[src/rtl/led_cube_pkg.sv]
// Shared types and helpers for the LED cube animation player.
// Optional build macro: LED_CUBE_DIM_EN (per-layer dimming, see led_cube_layer_scan).
package led_cube_pkg;

    localparam int unsigned MAX_N  = 64;
    localparam int unsigned MAX_NW = 6;

    typedef enum logic [1:0] {
        LOOP     = 2'b00,
        ONCE     = 2'b01,
        PINGPONG = 2'b10
    } play_mode_e;

    typedef enum logic [1:0] {
        IDLE  = 2'b00,
        FETCH = 2'b01,
        LATCH = 2'b10,
        DWELL = 2'b11
    } scan_state_e;

    // Callers truncate the result to their own bus width.
    function automatic logic [MAX_N-1:0] onehot(input int unsigned idx, input int unsigned n);
        logic [MAX_N-1:0] v;
        v = '0;
        if ((idx < n) && (idx < MAX_N)) begin
            v[idx[MAX_NW-1:0]] = 1'b1;
        end else begin
            v = '0;
        end
        return v;
    endfunction

    // The unused encoding 2'b11 plays as LOOP.
    function automatic play_mode_e decode_mode(input logic [1:0] m);
        play_mode_e r;
        case (m)
            2'b01:   r = ONCE;
            2'b10:   r = PINGPONG;
            default: r = LOOP;
        endcase
        return r;
    endfunction

endpackage

[src/rtl/led_cube_layer_scan.sv]
// Row fetch / latch / layer dwell sequencer for one frame of the cube.
// With LED_CUBE_DIM_EN defined, brightness_i shortens the lit part of each dwell.
module led_cube_layer_scan
    import led_cube_pkg::*;
#(
    parameter int unsigned N           = 8,
    parameter int unsigned LAYER_DWELL = 2048,
    parameter int unsigned FW          = 6,
    parameter int unsigned AW          = 9
) (
    input  logic          clk,
    input  logic          rst_n,
    input  logic          start_i,
    input  logic          stop_i,
`ifdef LED_CUBE_DIM_EN
    input  logic [3:0]    brightness_i,
`endif
    input  logic [FW-1:0] frame_i,
    input  logic [N-1:0]  mem_rdata_i,
    output logic [AW-1:0] mem_addr_o,
    output logic [N-1:0]  layers_o,
    output logic [N-1:0]  latches_o,
    output logic [N-1:0]  data_o,
    output logic          busy_o,
    output logic          frame_boundary_o
);

    localparam int unsigned RW       = (N > 1) ? $clog2(N) : 1;
    localparam int unsigned CW       = $clog2(LAYER_DWELL);
    localparam logic [RW-1:0] LAST_IDX = RW'(N - 1);
    localparam logic [CW-1:0] CNT_LAST = CW'(LAYER_DWELL - 1);

    scan_state_e   state_q, state_d;
    logic [RW-1:0] row_q, row_d, layer_q, layer_d;
    logic [CW-1:0] cnt_q, cnt_d;
    logic [AW-1:0] addr_q, addr_d;
    logic [N-1:0]  layers_q, layers_d, latches_q, latches_d, data_q, data_d;
    logic          busy_q;
`ifdef LED_CUBE_DIM_EN
    logic [3:0]    bright_q, bright_d;
    logic [CW:0]   on_len_s;

    assign on_len_s = (CW + 1)'((32'(bright_q) + 32'd1) * (LAYER_DWELL / 16));
`endif

    // frame_i is the frame index being committed this cycle, so a new frame's first fetch uses it.
    function automatic logic [AW-1:0] row_addr(input logic [FW-1:0] f, input logic [RW-1:0] l,
                                               input logic [RW-1:0] r);
        return AW'(f) * AW'(N * N) + AW'(l) * AW'(N) + AW'(r);
    endfunction

    assign frame_boundary_o = (state_q == DWELL) && (cnt_q == CNT_LAST) && (layer_q == LAST_IDX);

    // Next-state and next-output logic of the scan sequencer.
    always_comb begin
        state_d   = state_q;
        row_d     = row_q;
        layer_d   = layer_q;
        cnt_d     = cnt_q;
        addr_d    = addr_q;
        layers_d  = '0;
        latches_d = '0;
        data_d    = data_q;
`ifdef LED_CUBE_DIM_EN
        bright_d  = bright_q;
`endif
        if (stop_i) begin
            state_d = IDLE;
            row_d   = '0;
            layer_d = '0;
            cnt_d   = '0;
            addr_d  = '0;
            data_d  = '0;
        end else if (start_i) begin
            state_d = FETCH;
            row_d   = '0;
            layer_d = '0;
            cnt_d   = '0;
            data_d  = '0;
            addr_d  = row_addr(frame_i, '0, '0);
        end else begin
            case (state_q)
                IDLE:  state_d = IDLE;
                FETCH: state_d = LATCH;
                LATCH: begin
                    data_d    = mem_rdata_i;
                    latches_d = N'(onehot(32'(row_q), N));
                    if (row_q == LAST_IDX) begin
                        row_d    = '0;
                        cnt_d    = '0;
                        state_d  = DWELL;
                        layers_d = N'(onehot(32'(layer_q), N));
`ifdef LED_CUBE_DIM_EN
                        bright_d = brightness_i;
`endif
                    end else begin
                        row_d   = row_q + RW'(1);
                        state_d = FETCH;
                        addr_d  = row_addr(frame_i, layer_q, row_q + RW'(1));
                    end
                end
                DWELL: begin
                    if (cnt_q == CNT_LAST) begin
                        cnt_d   = '0;
                        state_d = FETCH;
                        if (layer_q == LAST_IDX) begin
                            layer_d = '0;
                        end else begin
                            layer_d = layer_q + RW'(1);
                        end
                        addr_d = row_addr(frame_i, layer_d, '0);
                    end else begin
                        cnt_d = cnt_q + CW'(1);
`ifdef LED_CUBE_DIM_EN
                        if ({1'b0, cnt_d} < on_len_s) begin
                            layers_d = N'(onehot(32'(layer_q), N));
                        end else begin
                            layers_d = '0;
                        end
`else
                        layers_d = N'(onehot(32'(layer_q), N));
`endif
                    end
                end
                default: state_d = IDLE;
            endcase
        end
    end

    // Scan state and output registers.
    always_ff @(posedge clk) begin
        if (!rst_n) begin
            state_q   <= IDLE;
            row_q     <= '0;
            layer_q   <= '0;
            cnt_q     <= '0;
            addr_q    <= '0;
            layers_q  <= '0;
            latches_q <= '0;
            data_q    <= '0;
            busy_q    <= 1'b0;
`ifdef LED_CUBE_DIM_EN
            bright_q  <= 4'd0;
`endif
        end else begin
            state_q   <= state_d;
            row_q     <= row_d;
            layer_q   <= layer_d;
            cnt_q     <= cnt_d;
            addr_q    <= addr_d;
            layers_q  <= layers_d;
            latches_q <= latches_d;
            data_q    <= data_d;
            busy_q    <= (state_d != IDLE);
`ifdef LED_CUBE_DIM_EN
            bright_q  <= bright_d;
`endif
        end
    end

    assign mem_addr_o = addr_q;
    assign layers_o   = layers_q;
    assign latches_o  = latches_q;
    assign data_o     = data_q;
    assign busy_o     = busy_q;

endmodule

[src/rtl/led_cube_anim_player.sv]
// N x N x N LED cube animation player: frame timer, play mode and frame index around the layer scanner.
// Optional build macro: LED_CUBE_DIM_EN adds the brightness_i dimming input.
module led_cube_anim_player
    import led_cube_pkg::*;
#(
    parameter  int unsigned N           = 8,
    parameter  int unsigned NUM_FRAMES  = 64,
    parameter  int unsigned LAYER_DWELL = 2048,
    parameter  int unsigned TW          = 21,
    localparam int unsigned AW          = $clog2(NUM_FRAMES * N * N),
    localparam int unsigned FW          = (NUM_FRAMES > 1) ? $clog2(NUM_FRAMES) : 1
) (
    input  logic          clk,
    input  logic          rst_n,
    input  logic          start_i,
    input  logic          stop_i,
    input  logic          pause_i,
    input  logic [1:0]    mode_i,
    input  logic [TW-1:0] frame_period_i,
`ifdef LED_CUBE_DIM_EN
    input  logic [3:0]    brightness_i,
`endif
    output logic [AW-1:0] mem_addr_o,
    input  logic [N-1:0]  mem_rdata_i,
    output logic [N-1:0]  layers_o,
    output logic [N-1:0]  latches_o,
    output logic [N-1:0]  data_o,
    output logic          busy_o,
    output logic [FW-1:0] frame_idx_o,
    output logic          frame_adv_o,
    output logic          done_o
);

    localparam logic [FW-1:0] LAST_FRAME = FW'(NUM_FRAMES - 1);

    play_mode_e    mode_q, mode_d;
    logic [FW-1:0] frame_q, frame_d;
    logic [TW-1:0] timer_q, timer_d;
    logic          dir_up_q, dir_up_d;
    logic          ended_q, ended_d;
    logic          done_q, done_d;
    logic          adv_q;
    logic          busy_s, boundary_s, adv_ok_s;

    led_cube_layer_scan #(
        .N           (N),
        .LAYER_DWELL (LAYER_DWELL),
        .FW          (FW),
        .AW          (AW)
    ) u_scan (
        .clk              (clk),
        .rst_n            (rst_n),
        .start_i          (start_i),
        .stop_i           (stop_i),
`ifdef LED_CUBE_DIM_EN
        .brightness_i     (brightness_i),
`endif
        .frame_i          (frame_d),
        .mem_rdata_i      (mem_rdata_i),
        .mem_addr_o       (mem_addr_o),
        .layers_o         (layers_o),
        .latches_o        (latches_o),
        .data_o           (data_o),
        .busy_o           (busy_s),
        .frame_boundary_o (boundary_s)
    );

    assign adv_ok_s = boundary_s && !pause_i && (timer_q >= frame_period_i);

    // Frame timer, play-mode sequencing and frame index selection.
    always_comb begin
        frame_d  = frame_q;
        dir_up_d = dir_up_q;
        timer_d  = timer_q;
        mode_d   = mode_q;
        ended_d  = ended_q;
        done_d   = 1'b0;
        if (stop_i) begin
            timer_d = '0;
        end else if (start_i) begin
            frame_d  = '0;
            dir_up_d = 1'b1;
            timer_d  = '0;
            mode_d   = decode_mode(mode_i);
            ended_d  = 1'b0;
        end else begin
            if (busy_s && !pause_i && (timer_q < frame_period_i)) begin
                timer_d = timer_q + TW'(1);
            end else begin
                timer_d = timer_q;
            end
            if (adv_ok_s) begin
                timer_d = '0;
                case (mode_q)
                    ONCE: begin
                        if (frame_q == LAST_FRAME) begin
                            done_d  = !ended_q;
                            ended_d = 1'b1;
                        end else begin
                            frame_d = frame_q + FW'(1);
                        end
                    end
                    PINGPONG: begin
                        // A single stored frame has nowhere to bounce to.
                        if (NUM_FRAMES == 1) begin
                            frame_d = frame_q;
                        end else if (dir_up_q) begin
                            if (frame_q == LAST_FRAME) begin
                                dir_up_d = 1'b0;
                                frame_d  = frame_q - FW'(1);
                            end else begin
                                frame_d  = frame_q + FW'(1);
                            end
                        end else begin
                            if (frame_q == '0) begin
                                dir_up_d = 1'b1;
                                frame_d  = frame_q + FW'(1);
                            end else begin
                                frame_d  = frame_q - FW'(1);
                            end
                        end
                    end
                    default: begin
                        if (frame_q == LAST_FRAME) begin
                            frame_d = '0;
                        end else begin
                            frame_d = frame_q + FW'(1);
                        end
                    end
                endcase
            end else begin
                frame_d = frame_q;
            end
        end
    end

    // Frame sequencing registers.
    always_ff @(posedge clk) begin
        if (!rst_n) begin
            mode_q   <= LOOP;
            frame_q  <= '0;
            timer_q  <= '0;
            dir_up_q <= 1'b1;
            ended_q  <= 1'b0;
            done_q   <= 1'b0;
            adv_q    <= 1'b0;
        end else begin
            mode_q   <= mode_d;
            frame_q  <= frame_d;
            timer_q  <= timer_d;
            dir_up_q <= dir_up_d;
            ended_q  <= ended_d;
            done_q   <= done_d;
            adv_q    <= (frame_d != frame_q);
        end
    end

    assign busy_o      = busy_s;
    assign frame_idx_o = frame_q;
    assign frame_adv_o = adv_q;
    assign done_o      = done_q;

endmodule

[config.mk]
export PLATFORM = asap7
export DESIGN_NAME = led_cube_anim_player
export DESIGN_NICKNAME = d
export VERILOG_FILES = /design/src/rtl/led_cube_pkg.sv /design/src/rtl/led_cube_layer_scan.sv /design/src/rtl/led_cube_anim_player.sv
export SDC_FILE = /design/constraint.sdc
export NUM_CORES = 1
export LEC_CHECK = 0
export BUFFER_PORTS_ARGS = -buffer_cell BUFx2_ASAP7_75t_R
export CORE_ASPECT_RATIO = 0.6
export CORE_UTILIZATION = 28
export CORNER = WC
export CTS_CLUSTER_DIAMETER = 50
export CTS_CLUSTER_SIZE = 40
export DETAILED_ROUTE_END_ITERATION = 7
export GPL_TIMING_DRIVEN = 0
export RECOVER_POWER = 50
export SLEW_MARGIN = 20
export SYNTH_ARGS = -nofsm -noshare
export SYNTH_HDL_FRONTEND = slang
export SYNTH_SLANG_ARGS = --single-unit
[constraint.sdc]
# times in ps, capacitances in fF
create_clock -name clk -period 820 [get_ports clk]
set_clock_uncertainty 10 [all_clocks]
set_input_delay 123 -clock clk [delete_from_list [all_inputs] [get_ports clk]]
set_output_delay 123 -clock clk [all_outputs]
set_load 0.5 [all_outputs]
==> results of run 1 <==
## sequential cells by signal, summed over array words and instances (netlist names)
signal,count
u_scan.row_q,3
done_o,1
timer_q,21
dir_up_q,1
u_scan.layer_q,3
u_scan.latches_o,8
frame_idx_o,6
u_scan.state_q,2
mode_q,2
u_scan.layers_o,8
ended_q,1
frame_adv_o,1
u_scan.data_o,8
u_scan.cnt_q,11
u_scan.mem_addr_o,12
u_scan.busy_o,1
## critical path, cell delays in order (launching register included)
cell and delay [ps]:
DFFHQNx1 117, XOR2x2 63, AND4x1 26, AO221x1 45
OA21x2 36, OR3x1 47, BUFx3 39, AND2x2 54
NOR2x1 69, BUFx2 76, OAI21x1 28, AOI21x1 21
## synth_stat cells, types with 2 or more instances
| library cell | count | area share [%] |
|---|---|---|
| DFFHQNx1 | 89 | 37 |
| INVx1 | 78 | 4.8 |
| BUFx2 | 47 | 4.9 |
| AND3x1 | 44 | 5.5 |
| NAND2x1 | 35 | 4.3 |
| AND2x2 | 29 | 3.6 |
| OR3x1 | 27 | 3.4 |
| OA211x2 | 24 | 4.0 |
| AO21x1 | 23 | 2.9 |
| NOR2x1 | 17 | 2.1 |
| OA21x2 | 16 | 2.3 |
| AOI21x1 | 13 | 2.2 |
| XOR2x2 | 13 | 3.0 |
| OR4x1 | 12 | 1.7 |
| AND4x1 | 11 | 1.6 |
| OAI21x1 | 11 | 1.8 |
| OR2x2 | 11 | 1.4 |
| AND5x1 | 10 | 1.7 |
| XNOR2x2 | 10 | 2.3 |
| AO32x1 | 8 | 1.3 |
| OAI22x1 | 8 | 1.7 |
| OR5x1 | 7 | 1.2 |
| NOR3x1 | 5 | 1.1 |
| AO221x1 | 3 | 0.62 |
| BUFx3 | 3 | 0.37 |
| MAJx2 | 3 | 0.56 |
| OA22x2 | 3 | 0.62 |
| AO22x1 | 2 | 0.37 |
| AOI211x1 | 2 | 0.50 |
| BUFx6f | 2 | 0.41 |
## power breakdown
group          total, uW  switching (uW)  leakage, uW  internal, uW
Combinational       12.2            6.07        0.856          5.30
Clock               82.7            37.7       0.0492          44.9
Sequential           101           0.306        0.225           101
Total                196            44.1         1.13           151
## logic make-up (layout without fill, tap and decap cells)
logic type	Yosys count	count (layout)
fa+ha+maj	3	3
flops	89	89
simple gates	210	210
xor+xnor	24	24
buf+inv	130	226
compound gates	115	115
## layer usage
layer | share of wire (%) | vias to the layer above | wire length (microns) | global-route usage (%)
M3 | 40 | 223 | 568 | 8.27
M1 | - | 2124 | - | -
M4 | 7.3 | 62 | 104 | 2.30
M7 | 0 | - | 0 | 0
M6 | 0 | 0 | 0 | 0
M2 | 49 | 2702 | 694 | 14.2
M5 | 3.5 | 0 | 49 | 1.65
## final cells by class
cell class              count  area (sq um)  share of cell area (%)
clock buffers              13          2.20                    2.69
repair buffers             80          5.83                    7.12
well taps                  90          2.62                    3.20
multi-input cells         352          37.1                    45.3
plain buffers              52          3.98                    4.86
inverters                  78          3.41                    4.17
clock inverters             3         0.773                   0.943
flip-flops and latches     89          26.0                    31.7
## worst max-delay path by stage
stage                  end  cells after the start  slack [ps]
5_1_grt         timer_q[1]                     11         125
2_1_floorplan  timer_q[10]                     10         205
6_report        timer_q[1]                     11         158
3_3_place_gp    timer_q[4]                     11         123
3_5_place_dp   timer_q[18]                     11         124
4_1_cts         timer_q[1]                     11         155
## per-stage QoR
stage | instances | instance area [sq um] | hold WS (ps)
final | 757 | 81.9 | 48.3
after global routing | 757 | 81.9 | 39.6
after CTS | 757 | 81.9 | 42.7
after detailed placement | 741 | 78.9 | 75.6
after global placement | 741 | 78.9 | 76.9
after floorplan | 571 | 70.5 | 71.2
==> flow_summary.json, run 1 <==
{
  "drc": 0,
  "reg2reg_from": "timer_q[11]",
  "drv_cap": 0,
  "fillers": 1180,
  "worstRegToRegCells": 11,
  "hold_start": "mode_i[1]",
  "num_rows": 45,
  "layout_commonest_cell": "BUFx2",
  "grt_pass1_vias": 4527,
  "startpoint_type": "flip-flop",
  "synth_cell_type_count": 35,
  "power_density_nw_per_um2": 2400,
  "maxSlewViolCount": 0,
  "r2r_end": "timer_q[1]",
  "cts_tree": "built",
  "peakVddDrop_v": 0.00122,
  "place_hpwl_mm": 1.10,
  "fin_crit_sh_pct": 80.7,
  "core_sq_um": 248,
  "finalPower_uw": 196,
  "max_freq_mhz": 1510,
  "die_w_microns": 22.5,
  "overflow": 0,
  "port_buffers": 80,
  "post_drt_wl_per_cell_microns": 1.87,
  "cts-resized-gates": 0,
  "ys_seq_area_share_pct": 36.8,
  "p_leak_uw": 1.13,
  "cp-end-kind": "flip-flop",
  "drive_gt1_share_pct": 39.0,
  "die_y_microns": 14.3,
  "die_area_sq_um": 321,
  "final_cell_mix": "BUFx2, DFFHQNx1, INVx1",
  "synth_xor_area_share_pct": 5.48,
  "path_clk_slew_ps": 45,
  "hold_path_end": "mode_q[0]",
  "nets": 698,
  "area_delta_synth_final_pct": 16.2,
  "synth_cells": 571,
  "clock_path_buffers": 2,
  "grt_usage_pct": 5.34,
  "syn_area_sq_um": 70.5,
  "yosys_register_bits": 89,
  "first_pass_iters": 3,
  "fin_ws_ps": 158,
  "hold_path.class": "input pin to flip-flop",
  "final_core_util_pct": 33.0,
  "vias_per_cell": 6.75,
  "cts_made_buffers": 9,
  "synth_comb_area_leader": "simple AND/OR/NAND/NOR gates",
  "vias": 5111,
  "ant_nets": 0,
  "start_util_pct": 28.4,
  "crit_arrival_ps": 727,
  "cp_max_fo": 10,
  "rrSetupSlack_ps": 158,
  "diodes": 0,
  "clock_latency_ps": 99,
  "cts_hold_buf": 0,
  "io_pins": 81,
  "synth-compound-area-share_pct": 18.8,
  "synth_warnings": 1,
  "cp-startpoint": "timer_q[11]",
  "finalSetupViolCount": 0,
  "pre_cts_ws_ps": 124,
  "max-slew-margin-rel_pct": 60.6,
  "worstPathRequired_ps": 885,
  "clock-root-buffer": "BUFx4",
  "drtIter0Drc": 67,
  "rsz0062_at_grt": "no",
  "gp_congestion": 0.526,
  "status": "finished, final reports clean",
  "syn_area_per_cell_sq_um": 0.123,
  "min_period_ps": 662,
  "postCtsSetupRepairBufs": 0,
  "htree_levels": 3,
  "yosys.area_share.simple_pct": 27.9,
  "grt_max_degree": 17,
  "fin_tns_setup_ps": 0,
  "hold_depth": 3,
  "grt_pass1_wl_mm": 2.22,
  "synthAdderAreaFrac_pct": 0.559,
  "clkSinkCount": 89,
  "wl_mm": 1.42,
  "ys.flop_type": "DFFHQNx1",
  "synth_fp_nets": 607,
  "critPathKind": "flip-flop to flip-flop",
  "worstMarginPinSlew_ps": 126,
  "async_flop_share_pct": 0,
  "hold_violations": 0
}
Note: power is estimated with default switching activity, not from simulation.
==> run 2: changes to the inputs <==
ABC_AREA = 1   (was unset)
clock period = 610 ps   (was 820 ps; I/O delays follow)
==> run 2 against run 1 <==
  * Final cell count rose by 17%
  * Flip-flop and latch count did not move
  * Worst hold slack improved by 9.8 ps
  * Design area rose by 13%
==> flow_summary.json, run 2 <==
{
  "final_core_util_pct": 33.9,
  "peakVddDrop_v": 0.00148,
  "first_pass_iters": 4,
  "max_freq_mhz": 1710,
  "clkSinkCount": 89,
  "hold_path.class": "input pin to flip-flop",
  "overflow": 0,
  "yosys_register_bits": 89,
  "cts_tree": "built",
  "placed_area_sq_um": 87.4,
  "ys.flop_type": "DFFHQNx1",
  "gp_congestion": 0.548,
  "crit_path_top_delay_cell": "DFFHQNx1",
  "ys_top_cells_by_count": "INVx1, DFFHQNx1, NOR2x1, NAND2x1, OA21x2",
  "core_sq_um": 274,
  "crit_arrival_ps": 632,
  "final_cell_mix": "BUFx2, INVx1, DFFHQNx1",
  "worstPathRequired_ps": 657,
  "start_util_pct": 28.8,
  "layout_commonest_cell": "BUFx2",
  "ant_nets": 0,
  "ys_seq_area_share_pct": 32.9,
  "vias": 5550,
  "fin_tns_setup_ps": 0,
  "multi_input_comb_area_sq_um": 44.6,
  "p_leak_uw": 1.28,
  "status": "finished, final reports clean",
  "clock_path_buffers": 2,
  "finalPower_uw": 276,
  "path_clk_slew_ps": 29,
  "synth.top_cells.by_area": "DFFHQNx1, NOR2x1, INVx1",
  "power_density_nw_per_um2": 2970,
  "async_flop_share_pct": 0,
  "synth_fp_nets": 704,
  "synth.largest_area_cell": "DFFHQNx1",
  "num_rows": 47,
  "startpoint_type": "flip-flop",
  "cp-end-kind": "flip-flop",
  "maxSlewViolCount": 0,
  "fin_crit_sh_pct": 96.0,
  "top_register": "timer_q",
  "place_hpwl_mm": 1.24,
  "diodes": 0,
  "grt_pass1_vias": 4945,
  "fillers": 1316,
  "regArea_sq_um": 26.0,
  "post_drt_wl_per_cell_microns": 1.76,
  "die_area_sq_um": 355,
  "syn_area_per_cell_sq_um": 0.118,
  "vias_per_cell": 6.29,
  "nets": 820,
  "drtIter0Drc": 95,
  "cp_max_fo": 8,
  "synth_cells": 668,
  "port_buffers": 79,
  "drc": 0,
  "wl_mm": 1.56,
  "die_y_microns": 15.0,
  "cts_made_buffers": 9,
  "area_delta_synth_final_pct": 17.7,
  "die_w_microns": 23.7,
  "syn_area_sq_um": 78.9,
  "synth_top_area_share_pct": 32.9,
  "timing.hold.ws_ps": 58.0,
  "drive_gt1_share_pct": 37.4,
  "worstPathCellList": "BUFx6f -> XOR2x2 -> NAND2x2 -> NOR2x2 -> INVx2 -> OAI21x1 -> AOI21x1 -> AOI21x1 -> BUFx3 -> OAI21x1 -> OAI21x1 -> XOR2x2 -> NAND2x1 -> NOR2x1 -> AOI21x1",
  "grt_pass1_wl_mm": 2.40,
  "clock_latency_ps": 81,
  "synth_warnings": 1,
  "clock-root-buffer": "BUFx8",
  "grt_max_degree": 17,
  "critPathKind": "flip-flop to flip-flop",
  "drv_cap": 0,
  "htree_levels": 3,
  "max-slew-margin-rel_pct": 59.9,
  "largest_reg_flops": 21,
  "finalSetupViolCount": 0,
  "io_pins": 81,
  "fin_area_sq_um": 92.9,
  "grt_usage_pct": 5.38,
  "slowest_delay_ps": 82,
  "min_period_ps": 586,
  "hold_violations": 0,
  "synth_cell_type_count": 36,
  "worstMarginPinSlew_ps": 128,
  "yosysMostFrequentCell": "INVx1"
}
[run 2: cell types whose count changed in the layout (fill, tap and decap cells not counted), moves of 12 or more]
cell	delta
XOR2x2	+16
NOR2x1	+61
OR3x1	-20
NAND2x1	+17
INVx1	+37
AOI21x1	+24
OAI21x1	+12
OA21x2	+25
[run 2: routing by layer]
| metal | part of all wire (%) | wire length [microns] | up-vias | track usage, % |
|---|---|---|---|---|
| M1 | - | - | 2343 | - |
| M2 | 50 | 784 | 2916 | 14.4 |
| M3 | 37 | 575 | 225 | 7.80 |
| M4 | 8.3 | 129 | 64 | 2.36 |
| M5 | 4.4 | 68 | 2 | 2.19 |
| M6 | 0 | 0 | 0 | 0 |
| M7 | 0 | 0 | - | 0 |
[run 2: final timing paths]
kind                   from  cells past startpoint  slack, ps               end
min          mem_rdata_i[4]                      3         58  u_scan.data_o[4]
max reg2reg     timer_q[20]                     15         24       frame_adv_o
min reg2reg         ended_q                      1         73            done_o
max             timer_q[20]                     15         24       frame_adv_o
[run 2: layout make-up]
class	instances	share of cell area [%]
plain buffers	34	3.33
clock buffers	12	2.51
clock inverters	4	0.942
inverters	123	5.92
multi-input cells	422	48.0
flip-flops and latches	89	27.9
well taps	94	2.95
repair buffers	105	8.37
[run 2: kinds of logic (layout without fill, tap and decap cells)]
group	after synthesis	in the layout	synth area share (%)
XOR/XNOR	36	36	7.32
AO/OA/AOI/OAI	159	159	21.7
flip-flops	89	89	32.9
buffers and inverters	157	278	10.9
adder cells (fa/ha/maj)	1	1	0.166
AND/OR/NAND/NOR	226	226	27.1
[run 2: where the power goes]
part	switching (uW)	leakage (uW)	internal, uW	total (uW)
Combinational	11.2	1.00	9.13	21.4
Clock	53.3	0.0535	63.7	117
Sequential	0.575	0.225	137	138
Total	65.1	1.28	210	276
[run 2: through the flow]
stage	setup slack (ps)	cells
global route	-1.73	883
detailed placement	-25.3	841
floorplan	54.7	668
CTS	0.671	864
global placement	-27.7	841
finish	24.5	883
[run 2: what timing repair did]
| item | in CTS | in global routing |
|---|---|---|
| setup buffers | 7 | 19 |
| endpoints found under the setup margin | 4 | 16 |
| pin swaps | 2 | 5 |
| hold buffers | 0 | 0 |
| resized for setup | 2 | 4 |
| endpoints found under the hold margin | 0 | 0 |
| cloned | 0 | 0 |
[run 2: worst max-delay path, delay by kind of cell, from the launching register on]
kind | cells | cell delay, ps
xor gates and xnor gates | 2 | 101
buffers and inverters | 3 | 102
and+or+nand+nor | 4 | 83
DFF | 1 | 82
AOI/OAI and AO/OA | 6 | 176
==> run 3: changes to the inputs <==
SYNTH_HIERARCHICAL = 1   (was unset)
SYNTH_MINIMUM_KEEP_SIZE = 0   (was unset)
==> run 3 against run 2 <==
  * Sequential power is essentially flat
  * Final cell count grew 7.1%
  * Via count grew 6.2%
  * Clock power shrank 9%
  * Design area grew 5.9%
  * Critical endpoint is now timer_q[9]
==> flow_summary.json, run 3 <==
{
  "io_pins": 81,
  "grt_pass1_wl_mm": 2.64,
  "async_flop_share_pct": 0,
  "cts_made_buffers": 9,
  "fin_crit_sh_pct": 97.3,
  "synth_top_area_share_pct": 30.4,
  "worstPathCellList": "BUFx6f -> XOR2x2 -> NAND2x2 -> NOR2x2 -> NAND2x2 -> OAI21x1 -> NOR3x1 -> AND2x2 -> NAND2x1 -> NOR2x1 -> NAND2x1 -> NOR2x1 -> AND2x2 -> NOR2x1",
  "peakVddDrop_v": 0.00107,
  "synth_warnings": 33,
  "min_period_ps": 594,
  "drtIter0Drc": 149,
  "die_area_sq_um": 381,
  "cp-end-kind": "flip-flop",
  "clock_path_buffers": 2,
  "first_pass_iters": 4,
  "gp_congestion": 0.531,
  "drv_cap": 0,
  "vias": 5896,
  "synth.largest_area_cell": "DFFHQNx1",
  "place_hpwl_mm": 1.34,
  "clkSinkCount": 89,
  "yosysMostFrequentCell": "INVx1",
  "grt_max_degree": 15,
  "path_clk_slew_ps": 28,
  "p_leak_uw": 1.32,
  "yosys_register_bits": 89,
  "crit_family": "simple AND/OR/NAND/NOR gates",
  "max_freq_mhz": 1680,
  "ys.flop_type": "DFFHQNx1",
  "largest_reg_flops": 21,
  "wl_mm": 1.68,
  "overflow": 0,
  "worstMarginPinSlew_ps": 140,
  "grt_usage_pct": 5.40,
  "syn_area_sq_um": 85.4,
  "maxSlewViolCount": 0,
  "start_util_pct": 28.7,
  "power_density_nw_per_um2": 2700,
  "syn_area_per_cell_sq_um": 0.117,
  "clock_latency_ps": 79,
  "cp_max_fo": 6,
  "startpoint_type": "flip-flop",
  "m4_length_microns": 122,
  "synth_cells": 729,
  "cts_hold_buf": 0,
  "drive_gt1_share_pct": 31.7,
  "synth.top_cells.by_area": "DFFHQNx1, NOR2x1, INVx1",
  "synth_cell_type_count": 34,
  "crit_arrival_ps": 642,
  "crit_buf_inv": 1,
  "placed_cells": 907,
  "finalSetupViolCount": 0,
  "htree_levels": 3,
  "reg2reg_from": "timer_q[19]",
  "synth_fp_nets": 765,
  "crit_top_cell": "NOR2x1",
  "cp-startpoint": "timer_q[19]",
  "vias_per_cell": 6.23,
  "num_rows": 49,
  "final_cell_mix": "INVx1, BUFx2, NOR2x1",
  "slowest_delay_ps": 81,
  "area_delta_synth_final_pct": 15.1,
  "cts_tree": "built",
  "port_buffers": 80,
  "layout_commonest_cell": "INVx1",
  "die_w_microns": 24.6,
  "diodes": 0,
  "clock-root-buffer": "BUFx8",
  "hold_violations": 0,
  "dr_wl_m3_microns": 655,
  "finalNonFillerCells": 946,
  "m2_length_microns": 830,
  "max-slew-margin-rel_pct": 56.4,
  "top_register": "timer_q",
  "drc": 0,
  "hold_start": "mem_rdata_i[7]",
  "status": "finished, final reports clean",
  "fin_ws_ps": 16.4,
  "ys_seq_area_share_pct": 30.4,
  "die_y_microns": 15.5,
  "post_drt_wl_per_cell_microns": 1.77,
  "ys_top_cells_by_count": "INVx1, NOR2x1, DFFHQNx1, NAND2x1, OAI21x1",
  "grt_pass1_vias": 5401,
  "worstPathRequired_ps": 659,
  "hold_path.class": "input pin to flip-flop",
  "ant_nets": 0,
  "critPathKind": "flip-flop to flip-flop",
  "crit_path_top_delay_cell": "DFFHQNx1",
  "nets": 880,
  "pre_cts_ws_ps": -37.0,
  "core_sq_um": 298
}
run 3: through the flow:
step	utilization, %	TNS, ps	total power, uW	hold slack (ps)	instance area, sq um
2_1_floorplan	-	0	157	68.6	85.4
3_3_place_gp	31.6	-396	163	71.0	94.1
3_5_place_dp	31.6	-401	163	72.1	94.1
4_1_cts	32.6	0	268	56.3	97.2
5_1_grt	33.0	-1.77	273	53.4	98.3
6_report	33.0	0	265	59.4	98.3
run 3: worst reg2reg max path, stage by stage (launching register included):
cell and delay (ps):
DFFHQNx1 81, BUFx6f 38, XOR2x2 54, NAND2x2 19, NOR2x2 26, NAND2x2 29
OAI21x1 39, NOR3x1 46, AND2x2 46, NAND2x1 29, NOR2x1 30, NAND2x1 37
NOR2x1 34, AND2x2 38, NOR2x1 16
run 3: cell type report:
| cell class | count | area (sq um) |
|---|---|---|
| Fill cell | 1428 | 200 |
| Multi-Input combinational cell | 473 | 50.1 |
| Sequential cell | 89 | 26.0 |
| Timing Repair Buffer | 104 | 7.81 |
| Inverter | 135 | 6.07 |
| Buffer | 32 | 3.05 |
| Tap cell | 98 | 2.86 |
| Clock buffer | 12 | 2.20 |
| Clock inverter | 3 | 0.262 |
run 3: cell families after synthesis:
family,synth area share (%)
buf+inv,10.7
simple gates,32.7
xor+xnor,6.57
flops,30.4
compound gates,19.7
run 3: where the power goes:
group | internal [uW] | switching [uW] | total [uW]
clock network | 57.7 | 49.4 | 107
logic | 8.57 | 11.3 | 20.9
registers | 137 | 0.446 | 137
run 3: final timing paths:
kind                           end  slack [ps]  cells past startpoint
setup / recovery        timer_q[9]          16                     14
hold / removal    u_scan/data_o[7]          59                      3
setup reg to reg        timer_q[9]          16                     14
hold reg to reg   u_scan/cnt_q[10]          72                      1
run 3: per-layer routing:
layer | global-route usage, % | vias up | part of all wire, %
M1 | - | 2515 | -
M2 | 14.1 | 3096 | 50
M3 | 8.66 | 225 | 39
M4 | 2.38 | 60 | 7.3
M5 | 1.55 | 0 | 3.9
M6 | 0 | 0 | 0
M7 | 0 | - | 0
run 3: timing repair:
action / CTS / global route
setup endpoints to repair: 16 / 7
pin swaps: 1 / 8
setup buffers: 5 / 19
gates resized for setup: 0 / 1
